[src/rtl/traffic_pkg.sv]
// Shared definitions for the traffic phase scheduler: state encodings,
// lamp bit positions and the lamp pattern shown in each state.
package traffic_pkg;

  // 3-bit state encodings (also driven out on the phase status port)
  localparam logic [2:0] ST_NS_GRN = 3'd0;
  localparam logic [2:0] ST_NS_YEL = 3'd1;
  localparam logic [2:0] ST_AR1    = 3'd2;
  localparam logic [2:0] ST_EW_GRN = 3'd3;
  localparam logic [2:0] ST_EW_YEL = 3'd4;
  localparam logic [2:0] ST_AR2    = 3'd5;

  typedef enum logic [2:0] {
    S_NS_GRN = ST_NS_GRN,
    S_NS_YEL = ST_NS_YEL,
    S_AR1    = ST_AR1,
    S_EW_GRN = ST_EW_GRN,
    S_EW_YEL = ST_EW_YEL,
    S_AR2    = ST_AR2
  } state_e;

  // Bit positions inside the 6-bit lamp bus
  localparam int LT_NS_RED = 5;
  localparam int LT_NS_YEL = 4;
  localparam int LT_NS_GRN = 3;
  localparam int LT_EW_RED = 2;
  localparam int LT_EW_YEL = 1;
  localparam int LT_EW_GRN = 0;

  // Lamp patterns, exactly one lamp lit per street
  localparam logic [5:0] LIGHTS_NS_GRN = 6'(1 << LT_NS_GRN) | 6'(1 << LT_EW_RED);
  localparam logic [5:0] LIGHTS_NS_YEL = 6'(1 << LT_NS_YEL) | 6'(1 << LT_EW_RED);
  localparam logic [5:0] LIGHTS_AR1    = 6'(1 << LT_NS_RED) | 6'(1 << LT_EW_RED);
  localparam logic [5:0] LIGHTS_EW_GRN = 6'(1 << LT_NS_RED) | 6'(1 << LT_EW_GRN);
  localparam logic [5:0] LIGHTS_EW_YEL = 6'(1 << LT_NS_RED) | 6'(1 << LT_EW_YEL);
  localparam logic [5:0] LIGHTS_AR2    = 6'(1 << LT_NS_RED) | 6'(1 << LT_EW_RED);

  // Pure decode of a state into its lamp pattern; anything unknown shows all-red
  function automatic logic [5:0] lights_of(input state_e s);
    logic [5:0] l;
    l = LIGHTS_AR2;
    case (s)
      S_NS_GRN: l = LIGHTS_NS_GRN;
      S_NS_YEL: l = LIGHTS_NS_YEL;
      S_AR1:    l = LIGHTS_AR1;
      S_EW_GRN: l = LIGHTS_EW_GRN;
      S_EW_YEL: l = LIGHTS_EW_YEL;
      S_AR2:    l = LIGHTS_AR2;
      default:  l = LIGHTS_AR2;
    endcase
    return l;
  endfunction

endpackage

[src/rtl/phase_timer.sv]
// Loadable down-counter that saturates at zero; zero_o marks the last
// cycle of the current phase.
module phase_timer #(
  parameter int unsigned      CNT_W   = 8,
  parameter logic [CNT_W-1:0] RST_VAL = '0
) (
  input  logic             clk,
  input  logic             clr,
  input  logic             load_i,
  input  logic [CNT_W-1:0] load_val_i,
  output logic             zero_o
);

  logic [CNT_W-1:0] cnt_q;
  logic [CNT_W-1:0] cnt_d;

  // Load takes priority; otherwise count down and hold once at zero
  always_comb begin
    cnt_d = cnt_q;
    if (load_i) begin
      cnt_d = load_val_i;
    end else if (cnt_q != '0) begin
      cnt_d = cnt_q - 1'b1;
    end
  end

  // Counter register with synchronous active-low clear
  always_ff @(posedge clk) begin
    if (!clr) begin
      cnt_q <= RST_VAL;
    end else begin
      cnt_q <= cnt_d;
    end
  end

  assign zero_o = (cnt_q == '0);

endmodule

[src/rtl/traffic_phase_scheduler.sv]
// Two-way intersection phase sequencer. NS green is the rest state; EW is
// served only when a vehicle or pedestrian request has been latched, and
// never before NS has had its minimum green time.
module traffic_phase_scheduler
  import traffic_pkg::*;
#(
  parameter int unsigned NS_MIN   = 8,
  parameter int unsigned EW_GREEN = 6,
  parameter int unsigned YEL_T    = 3,
  parameter int unsigned ALLRED_T = 2,
  parameter int unsigned CNT_W    = 8
) (
  input  logic       clk,
  input  logic       clr,
  input  logic       ew_req,
  input  logic       ped_req,
  output logic [5:0] lights,
  output logic       walk,
  output logic [2:0] phase
);

  // Timer reload values: a phase of D cycles starts the counter at D-1
  localparam logic [CNT_W-1:0] NS_MIN_M1 = CNT_W'(NS_MIN - 1);
  localparam logic [CNT_W-1:0] EW_GRN_M1 = CNT_W'(EW_GREEN - 1);
  localparam logic [CNT_W-1:0] YEL_M1    = CNT_W'(YEL_T - 1);
  localparam logic [CNT_W-1:0] AR_M1     = CNT_W'(ALLRED_T - 1);

  state_e           state_q, state_d;
  logic             timer_zero;
  logic             timer_load;
  logic [CNT_W-1:0] timer_load_val;
  logic             any_req;
  logic             enter_ew, leave_ew;
  logic             ew_pend_q, ew_pend_d;
  logic             ped_pend_q, ped_pend_d;
  logic             walk_act_q, walk_act_d;

  // Next-state logic: every phase runs its timer out; NS green also needs demand
  always_comb begin
    state_d = state_q;
    any_req = ew_pend_q | ped_pend_q | ew_req | ped_req;
    case (state_q)
      S_NS_GRN: if (timer_zero && any_req) state_d = S_NS_YEL;
      S_NS_YEL: if (timer_zero) state_d = S_AR1;
      S_AR1:    if (timer_zero) state_d = S_EW_GRN;
      S_EW_GRN: if (timer_zero) state_d = S_EW_YEL;
      S_EW_YEL: if (timer_zero) state_d = S_AR2;
      S_AR2:    if (timer_zero) state_d = S_NS_GRN;
      default:  state_d = S_AR2;
    endcase
  end

  // Reload the timer with the new phase length whenever the state changes
  always_comb begin
    timer_load     = (state_d != state_q);
    timer_load_val = AR_M1;
    case (state_d)
      S_NS_GRN:          timer_load_val = NS_MIN_M1;
      S_NS_YEL, S_EW_YEL: timer_load_val = YEL_M1;
      S_EW_GRN:          timer_load_val = EW_GRN_M1;
      S_AR1, S_AR2:      timer_load_val = AR_M1;
      default:           timer_load_val = AR_M1;
    endcase
  end

  phase_timer #(
    .CNT_W   (CNT_W),
    .RST_VAL (AR_M1)
  ) u_phase_timer (
    .clk        (clk),
    .clr        (clr),
    .load_i     (timer_load),
    .load_val_i (timer_load_val),
    .zero_o     (timer_zero)
  );

  // Request latches clear on EW entry, but a request in that same cycle re-arms them
  always_comb begin
    enter_ew   = (state_q == S_AR1) && (state_d == S_EW_GRN);
    leave_ew   = (state_q == S_EW_GRN) && (state_d != S_EW_GRN);
    ew_pend_d  = enter_ew ? ew_req  : (ew_pend_q  | ew_req);
    ped_pend_d = enter_ew ? ped_req : (ped_pend_q | ped_req);
    walk_act_d = walk_act_q;
    if (enter_ew) begin
      walk_act_d = ped_pend_q | ped_req;
    end else if (leave_ew) begin
      walk_act_d = 1'b0;
    end
  end

  // State and latch registers; clear overrides any transition or request
  always_ff @(posedge clk) begin
    if (!clr) begin
      state_q    <= S_AR2;
      ew_pend_q  <= 1'b0;
      ped_pend_q <= 1'b0;
      walk_act_q <= 1'b0;
    end else begin
      state_q    <= state_d;
      ew_pend_q  <= ew_pend_d;
      ped_pend_q <= ped_pend_d;
      walk_act_q <= walk_act_d;
    end
  end

  assign lights = lights_of(state_q);
  assign walk   = walk_act_q & (state_q == S_EW_GRN);
  assign phase  = state_q;

endmodule

[config.mk]
export PLATFORM = ihp-sg13g2
export DESIGN_NAME = traffic_phase_scheduler
export DESIGN_NICKNAME = d
export VERILOG_FILES = /design/src/rtl/traffic_pkg.sv /design/src/rtl/phase_timer.sv /design/src/rtl/traffic_phase_scheduler.sv
export SDC_FILE = /design/constraint.sdc
export NUM_CORES = 1
export LEC_CHECK = 0
export ABC_AREA = 1
export ABC_CLOCK_PERIOD_IN_PS = 2200
export BUFFER_PORTS_ARGS = -buffer_cell sg13g2_buf_2
export CORE_MARGIN = 22
export CORE_UTILIZATION = 30
export DETAILED_ROUTE_END_ITERATION = 8
export MAX_ROUTING_LAYER = Metal4
export PLACE_DENSITY = 0.46
export SYNTH_ARGS = -nofsm -noshare
export SYNTH_HDL_FRONTEND = slang
export SYNTH_SLANG_ARGS = --single-unit
[constraint.sdc]
create_clock -name clk -period 2.2 [get_ports clk]
set_input_delay 0.44 -clock clk [delete_from_list [all_inputs] [get_ports clk]]
set_output_delay 0.44 -clock clk [all_outputs]
set_load 0.02 [all_outputs]
==> results.cfg, run 1 <==
[outcome]
status = complete, no violations

[pwr]
pwr-share-comb_pct = 45.0
seq_power_share_pct = 45.1
p_int_uw = 657
p_leak_uw = 0.189
clkPwrFrac_pct = 9.9
power_uw = 1040
switchingPower_uw = 383
ir_worst_vdd_mv = 4.86
switching_share_pct = 36.8
p_per_area_nw_per_um2 = 600

[synthesis]
synth_area_leader_cell = dfrbpq_1
synth_area_per_cell_sq_um = 13.6
synth-seq-cells = 14
syn_inst = 108
netlist_area_sq_um = 1470
synth_common_cells = 22 x nand2_1, 14 x dfrbpq_1, 14 x inv_1, 14 x nor2_1
ys_types = 20
yosysMostFrequentCell = nand2_1
synth_top_area_share_pct = 46.7
yosysWarnings = 1
seq_area_frac_synth_pct = 46.7
synthTopCellsByArea = dfrbpq_1 47%, nand2_1 11%, nor2_1 6.9%, inv_1 5.2%, nand2_2 4.4%
synth_flop_cell = dfrbpq_1

[cells_and_area]
final_cell_area_sq_um = 1730
utilization_pct = 36.6
drive_gt1_share_pct = 19.6
area_delta_synth_final_pct = 17.9
diodes = 0
fin_nets = 144

[cts]
postCtsSetupBuffers = 0
clock_latency_ns = 0.18
cts_tree = done
numCtsBuffers = 3
cts_max_level = 1
cts-root-buf = buf_4
path_clk_slew_ns = 0.05
cts.sink_count = 14
holdBufCountCts = 0
ctsResizeCount = 0
cts_buffer_depth = 2

[grt]
antenna_found_initial = 0
grt_pass1_vias = 754
grt_max_degree = 9
grt.total_usage_pct = 4.12
grt_pass1_wl_microns = 4220
overflow = 0

[die]
taps = 0
dieArea_sq_um = 13000
die_x_microns = 114
start_util_pct = 31.0
coreArea_sq_um = 4740
die_h_microns = 114
rows = 18
boundaryPins = 14

[route]
drt_first_pass_iters = 4
ant_nets = 0
viasPerCell = 5.04
vias = 695
drc = 0
wl_per_cell_microns = 17.7
drt_iter0_markers = 15
wirelength_microns = 2450

[timing]
drv_fanout = 0
period_share_pct = 68.5
drv_slew = 0
skew_ns = 0.00252
fin_setup_tns_ns = 0
slew_headroom_pct = 91.3
min_period_ns = 1.51
fmax_mhz = 664
rsz0062_at_grt = false
setup_viol = 0
tightest_slew_ns = 0.219
whs_ns = 0.305
hold_viol_final = 0

[place]
hpwl_microns = 1990
dpl-instance-area_sq_um = 1690
io_buffers = 13
gp_congestion = 0.604

[setup_path]
cp_max_fo = 8
required_ns = 1.76
path_class = flip-flop to output port
arrival_ns = 1.07
startpoint_type = flip-flop
crit_path_end_kind = output port

[run]
drv_cap = 0

[min_path]
hold_path_class = flip-flop to flip-flop
placed cells by master, fill, tap and decap left out, types with 3 or more instances in the layout:
cell type / instances
a21oi_1: 6
buf_2: 13
buf_4: 3
dfrbpq_1: 14
inv_1: 14
nand2_1: 22
nand2_2: 6
nand3_1: 4
nor2_1: 14
nor3_1: 6
o21ai_1: 5
tiehi: 14
per-stage QoR:
step,worst slack [ns],cells
after floorplan,0.757,121
after global routing,0.555,138
after CTS,0.672,138
final,0.693,138
after global placement,0.729,135
after detailed placement,0.685,135
layer usage:
layer / GRT usage [%] / routed length, microns
Metal2: 7.78 / 1350
Metal3: 4.46 / 1090
Metal4: 0 / 9
Metal5: - / 0
worst paths after layout:
kind / startpoint / to / slack (ns) / cells after the start
worst min register to register: ew_pend_q / ew_pend_q / 0.30 / 2
worst max-delay path: phase[0] / walk / 0.69 / 5
worst min-delay path: ew_pend_q / ew_pend_q / 0.30 / 2
worst max register to register: u_phase_timer.cnt_q[0] / u_phase_timer.cnt_q[2] / 0.72 / 15
critical path: stages (launching register included):
cell and delay (ns):
dfrbpq_1 0.19, buf_1 0.16, inv_1 0.13, nor3_1 0.18, and2_1 0.13, buf_2 0.10
cell type report:
| cell class | instances | area, sq um |
|---|---|---|
| inverter | 16 | 98.0 |
| clock buffer | 3 | 43.5 |
| sequential | 14 | 686 |
| multi-input combinational | 77 | 679 |
| tie | 14 | 102 |
| timing repair buffer | 14 | 125 |
| fill | 326 | 3000 |
registers in the layout, summed over array words and instances, names as in the netlist:
| name | cells |
|---|---|
| ew_pend_q | 1 |
| ped_pend_q | 1 |
| phase | 3 |
| u_phase_timer.cnt_q | 8 |
| walk_act_q | 1 |
power groups by stage:
stage	Sequential (uW)	Clock, uW	Combinational (uW)
finish	469	103	468
global route	474	117	541
CTS	470	108	477
detailed placement	475	0	474
global placement	476	0	475
floorplan	480	0	357
cell families after synthesis:
| group | after synthesis | share of synthesized area [%] |
|---|---|---|
| buffers and inverters | 16 | 6.67 |
| AND/OR/NAND/NOR | 62 | 35.9 |
| other | 1 | 0.494 |
| AO/OA/AOI/OAI | 13 | 8.27 |
| flip-flops | 14 | 46.7 |
| XOR/XNOR | 2 | 1.98 |
No activity file was read; power rests on OpenSTA's default activity.
==> inputs of run 2 (changes only) <==
ABC_CLOCK_PERIOD_IN_PS = 1390   (was 2200)
clock period = 1.39 ns   (was 2.2 ns; I/O delays follow)
==> run 2 against run 1 <==
  * First-iteration DRC count rose to 2.9 times the previous value
  * Combinational power rose by 94%
  * Sequential share of layout area shrank 2.7 points
  * Worst setup slack got worse by 0.61 ns
  * Wire length is 11% higher
  * Sequential power is 58% higher
  * Count of clock-buffer cells in the layout stayed put
  * Register-to-register slack got worse by 0.64 ns
  * Hold slack got worse by 0.022 ns
==> results.cfg, run 2 (same netlist as run 1, synthesis figures left out) <==
[setup_path]
r2r_cells = 14
path_buf_inv = 3
crit_path_end_kind = flip-flop
rr_endpoint = u_phase_timer.cnt_q[7]
cp_max_fo = 5
path_delay_family = simple AND/OR/NAND/NOR gates
crit-reg2reg-launch = u_phase_timer.cnt_q[3]
cp_slowest_cell = dfrbpq_1
startpoint_type = flip-flop
rrSetupSlack_ns = 0.08
arrival_ns = 1.36
crit_path_cell_trace = nor2_1, nand2_1, nor2_2, nand3_1, buf_4, inv_8, nand2_2, o21ai_1, nand2_2, nand2_2, nand2_2, inv_4, nand2_2, nor3_2
crit_top_cell = nand2_2
path_class = flip-flop to flip-flop
required_ns = 1.44
cpPeakStageDelay_ns = 0.20

[place]
dp_slack_ns = 0.00312
io_buffers = 13
dpl-instance-area_sq_um = 1750
gp_congestion = 0.642
hpwl_microns = 2230

[min_path]
hold_path_class = input port to flip-flop
hold_start = clr
worstHoldEndpoint = u_phase_timer.cnt_q[0]
hold_depth = 2

[timing]
min_period_ns = 1.31
skew_ns = 0.00101
slew_headroom_pct = 93.4
setup_viol = 0
fmax_mhz = 763
drv_slew = 0
rsz0062_at_grt = true
setup_slack_ns = 0.0793
hold_viol_final = 0
period_share_pct = 94.3
tightest_slew_ns = 0.165
drv_fanout = 0

[die]
rows = 18
dieArea_sq_um = 13000
taps = 0
boundaryPins = 14
coreArea_sq_um = 4740
die_h_microns = 114
start_util_pct = 31.0
die_x_microns = 114

[cts]
cts.sink_count = 14
path_clk_slew_ns = 0.05
cts_tree = done
numCtsBuffers = 3
holdBufCountCts = 0
clock_latency_ns = 0.17
cts_buffer_depth = 2
cts_max_level = 1
cts-root-buf = buf_4

[grt]
grt_pass1_vias = 710
top_usage_layer = Metal2
grtUsagemetal4_pct = 0
grt.total_usage_pct = 4.21
overflow = 0
use_metal3_pct = 4.49
grt_pass1_wl_microns = 4130
grt_max_degree = 8
use_metal2_pct = 8.05
antenna_found_initial = 0

[route]
drt_first_pass_iters = 3
ant_nets = 0
vias = 716
drt_iter0_markers = 43
viasPerCell = 4.74
drc = 0
wirelength_microns = 2710
wl_per_cell_microns = 18.0

[cells_and_area]
top_register = u_phase_timer.cnt_q
mostFrequentLayoutCells = 20 x nand2_1, 14 x inv_1, 14 x tiehi
fin_nets = 157
area_delta_synth_final_pct = 27.2
drive_gt1_share_pct = 23.8
diodes = 0
final_common_cell = nand2_1
largest_register_ffs = 8
final_cell_area_sq_um = 1870

[pwr]
p_per_area_nw_per_um2 = 969
p_leak_uw = 0.182
ir_worst_vdd_mv = 9.94

[run]
drv_cap = 0

[outcome]
status = complete, no violations
-- run 2: changes by cell type in the layout (fill, tap and decap cells not counted), sizes merged --
cell	before	now
buf	17	30
-- run 2: how the worst max path moves through the flow --
stage / slack [ns] / from / cells past startpoint / to
after floorplan: 0.01 / phase[1] / 13 / u_phase_timer.cnt_q[2]
after CTS: 0.03 / u_phase_timer.cnt_q[0] / 16 / u_phase_timer.cnt_q[2]
after global placement: 0.04 / u_phase_timer.cnt_q[0] / 13 / u_phase_timer.cnt_q[7]
after detailed placement: 0.003 / u_phase_timer.cnt_q[0] / 15 / u_phase_timer.cnt_q[2]
final: 0.08 / u_phase_timer.cnt_q[3] / 14 / u_phase_timer.cnt_q[7]
after global routing: -0.09 / u_phase_timer.cnt_q[1] / 16 / u_phase_timer.cnt_q[2]
-- run 2: repair_timing --
item                       4_1_cts  5_1_grt
pin swaps                        0        4
setup buffers                    2        3
setup endpoints to repair        5        8
resized for setup                0        7
-- run 2: layout make-up --
type	count	area [sq um]
repair buffers	27	227
tie cells	14	102
multi-input cells	77	702
fillers	325	2870
flip-flops and latches	14	689
clock buffers	3	43.5
inverters	16	105
-- run 2: through the flow --
| step | total power [uW] | std cells | hold WS (ns) | TNS (ns) | utilization (%) |
|---|---|---|---|---|---|
| 2_1_floorplan | 1330 | 121 | 0.275 | 0 | - |
| 3_5_place_dp | 1570 | 143 | 0.298 | 0 | 37.0 |
| 6_report | 1810 | 151 | 0.282 | 0 | 39.5 |
| 4_1_cts | 1770 | 148 | 0.282 | 0 | 38.4 |
| 3_3_place_gp | 1570 | 143 | 0.292 | 0 | 37.0 |
| 5_1_grt | 1960 | 151 | 0.292 | -0.522 | 39.5 |
-- run 2: power by group --
part	switching (uW)	internal, uW
clock network	80.9	79.7
logic	545	362
registers	42.4	701
-- run 2: routing by layer --
metal | part of all wire (%) | routed length, microns
Metal2 | 58 | 1580
Metal5 | 0 | 0
Metal4 | 0.66 | 18
Metal3 | 41 | 1110
==> inputs of run 3 (changes only) <==
REMOVE_ABC_BUFFERS = 1   (was not set)
==> run 3 against run 2 <==
  * Via count is 6.6% higher
  * Maximum frequency increased by 0.41%
  * Worst setup slack improved by 0.0053 ns
  * Hold slack gained 0.0074 ns
  * Critical path type unchanged
  * Flip-flop and latch count did not move
  * Largest power group unchanged
  * Global-route usage increased by 0.18 points
  * Count of clock-buffer cells in the layout stayed put
  * Largest cell class unchanged
  * Highest routed layer unchanged
  * Wire length fell by 2.4%
  * Critical endpoint is now u_phase_timer.cnt_q[0]
  * Design area increased by 2.7%
  * Sequential power decreased by 0.9%
  * Utilization rose by 1.1 points
  * Total power is 2.5% higher
==> results.cfg, run 3 (same netlist as run 1, synthesis figures left out) <==
[setup_path]
path_buf_inv = 3
arrival_ns = 1.37
startpoint_type = flip-flop
path_class = flip-flop to flip-flop
path_delay_family = simple AND/OR/NAND/NOR gates
required_ns = 1.45
cp_slowest_cell = dfrbpq_2
crit_path_cell_trace = nor2_2, nand2_2, nor2_2, nand3_1, buf_4, inv_4, nand2_2, o21ai_1, nand2_2, nand2_2, nand2_2, inv_4, nand2b_1, nand2_1, nand2_1, nand2_1
cpPeakStageDelay_ns = 0.19
crit_top_cell = nand2_2
crit_path_end_kind = flip-flop
cp_max_fo = 5

[timing]
tightest_slew_ns = 0.172
rsz0062_at_grt = true
whs_ns = 0.290
fin_setup_tns_ns = 0
fmax_mhz = 766
slew_headroom_pct = 93.1
drv_fanout = 0
min_period_ns = 1.31
setup_viol = 0
period_share_pct = 93.9
hold_viol_final = 0
skew_ns = 0.000424
drv_slew = 0

[cts]
cts_max_level = 1
clock_latency_ns = 0.17
cts.sink_count = 14
cts_buffer_depth = 2
numCtsBuffers = 3
holdBufCountCts = 0
path_clk_slew_ns = 0.05
cts_tree = done
cts-root-buf = buf_4

[die]
die_h_microns = 114
taps = 0
rows = 18
die_x_microns = 114
dieArea_sq_um = 13000
boundaryPins = 14
coreArea_sq_um = 4740
start_util_pct = 31.0

[cells_and_area]
drive_gt1_share_pct = 25.5
largest_register_ffs = 8
area_delta_synth_final_pct = 30.6
final_cells = 157
fin_nets = 163
final_common_cell = buf_1
mostFrequentLayoutCells = 19 x buf_1, 15 x nand2_1, 14 x inv_1, 14 x nor2_1, 14 x tiehi
utilization_pct = 40.5
top_register = u_phase_timer.cnt_q
diodes = 0

[place]
gp_congestion = 0.603
dp_cells = 149
hpwl_microns = 2170
io_buffers = 13

[route]
wirelength_microns = 2650
drt_iter0_markers = 33
ant_nets = 0
viasPerCell = 4.86
wl_per_cell_microns = 16.9
drt_first_pass_iters = 7
drc = 0
vias = 763

[grt]
grt_max_degree = 8
grt_pass1_vias = 838
antenna_found_initial = 0
grt.total_usage_pct = 4.39
grt_pass1_wl_microns = 4500
overflow = 0

[outcome]
status = complete, no violations

[pwr]
p_leak_uw = 0.179
ir_worst_vdd_mv = 9.01
p_per_area_nw_per_um2 = 968

[run]
drv_cap = 0

[min_path]
hold_path_class = input port to flip-flop
==> run 3: tightest hold or removal path: cells and delay by family <==
kind | cells | cell delay (ns)
compound gates | 1 | 0.06
buf+inv | 2 | 0.10
==> run 3: where the power goes <==
group          internal (uW)  switching, uW  total, uW
Clock                   79.7           81.7        162
Combinational            389            571        960
Sequential               703           33.6        736
==> run 3: cell type report <==
cell class | instances | area (sq um)
inverters | 16 | 98.0
clock buffers | 3 | 43.5
fillers | 325 | 2820
repair buffers | 33 | 270
tie cells | 14 | 102
multi-input cells | 77 | 715
flip-flops and latches | 14 | 691
==> run 3: timing repair <==
action	in CTS	in global routing
setup buffers	0	5
setup endpoints to repair	0	8
resized for setup	0	12
==> run 3: path summary, 6_finish.rpt <==
| check | from | to | slack (ns) | depth (start not counted) |
|---|---|---|---|---|
| setup / recovery | u_phase_timer.cnt_q[1] | u_phase_timer.cnt_q[0] | 0.08 | 16 |
| hold / removal | ew_req | ew_pend_q | 0.29 | 3 |
| setup reg to reg | u_phase_timer.cnt_q[1] | u_phase_timer.cnt_q[0] | 0.08 | 16 |
| hold reg to reg | ew_pend_q | ew_pend_q | 0.31 | 2 |
==> run 3: layer usage <==
layer	vias up	global-route usage (%)	routed length, microns
Metal2	312	8.55	1570
Metal3	12	4.57	1030
Metal5	-	-	0
Metal1	439	-	-
Metal4	0	0	49
==> run 3: stage by stage <==
stage          setup slack [ns]  power, uW  area [sq um]
3_5_place_dp             0.0725       1620          1800
4_1_cts                  0.0453       1790          1840
6_report                 0.0847       1860          1920
5_1_grt                 -0.0467       2010          1920
2_1_floorplan           -0.0528       1320          1560
3_3_place_gp              0.121       1610          1800
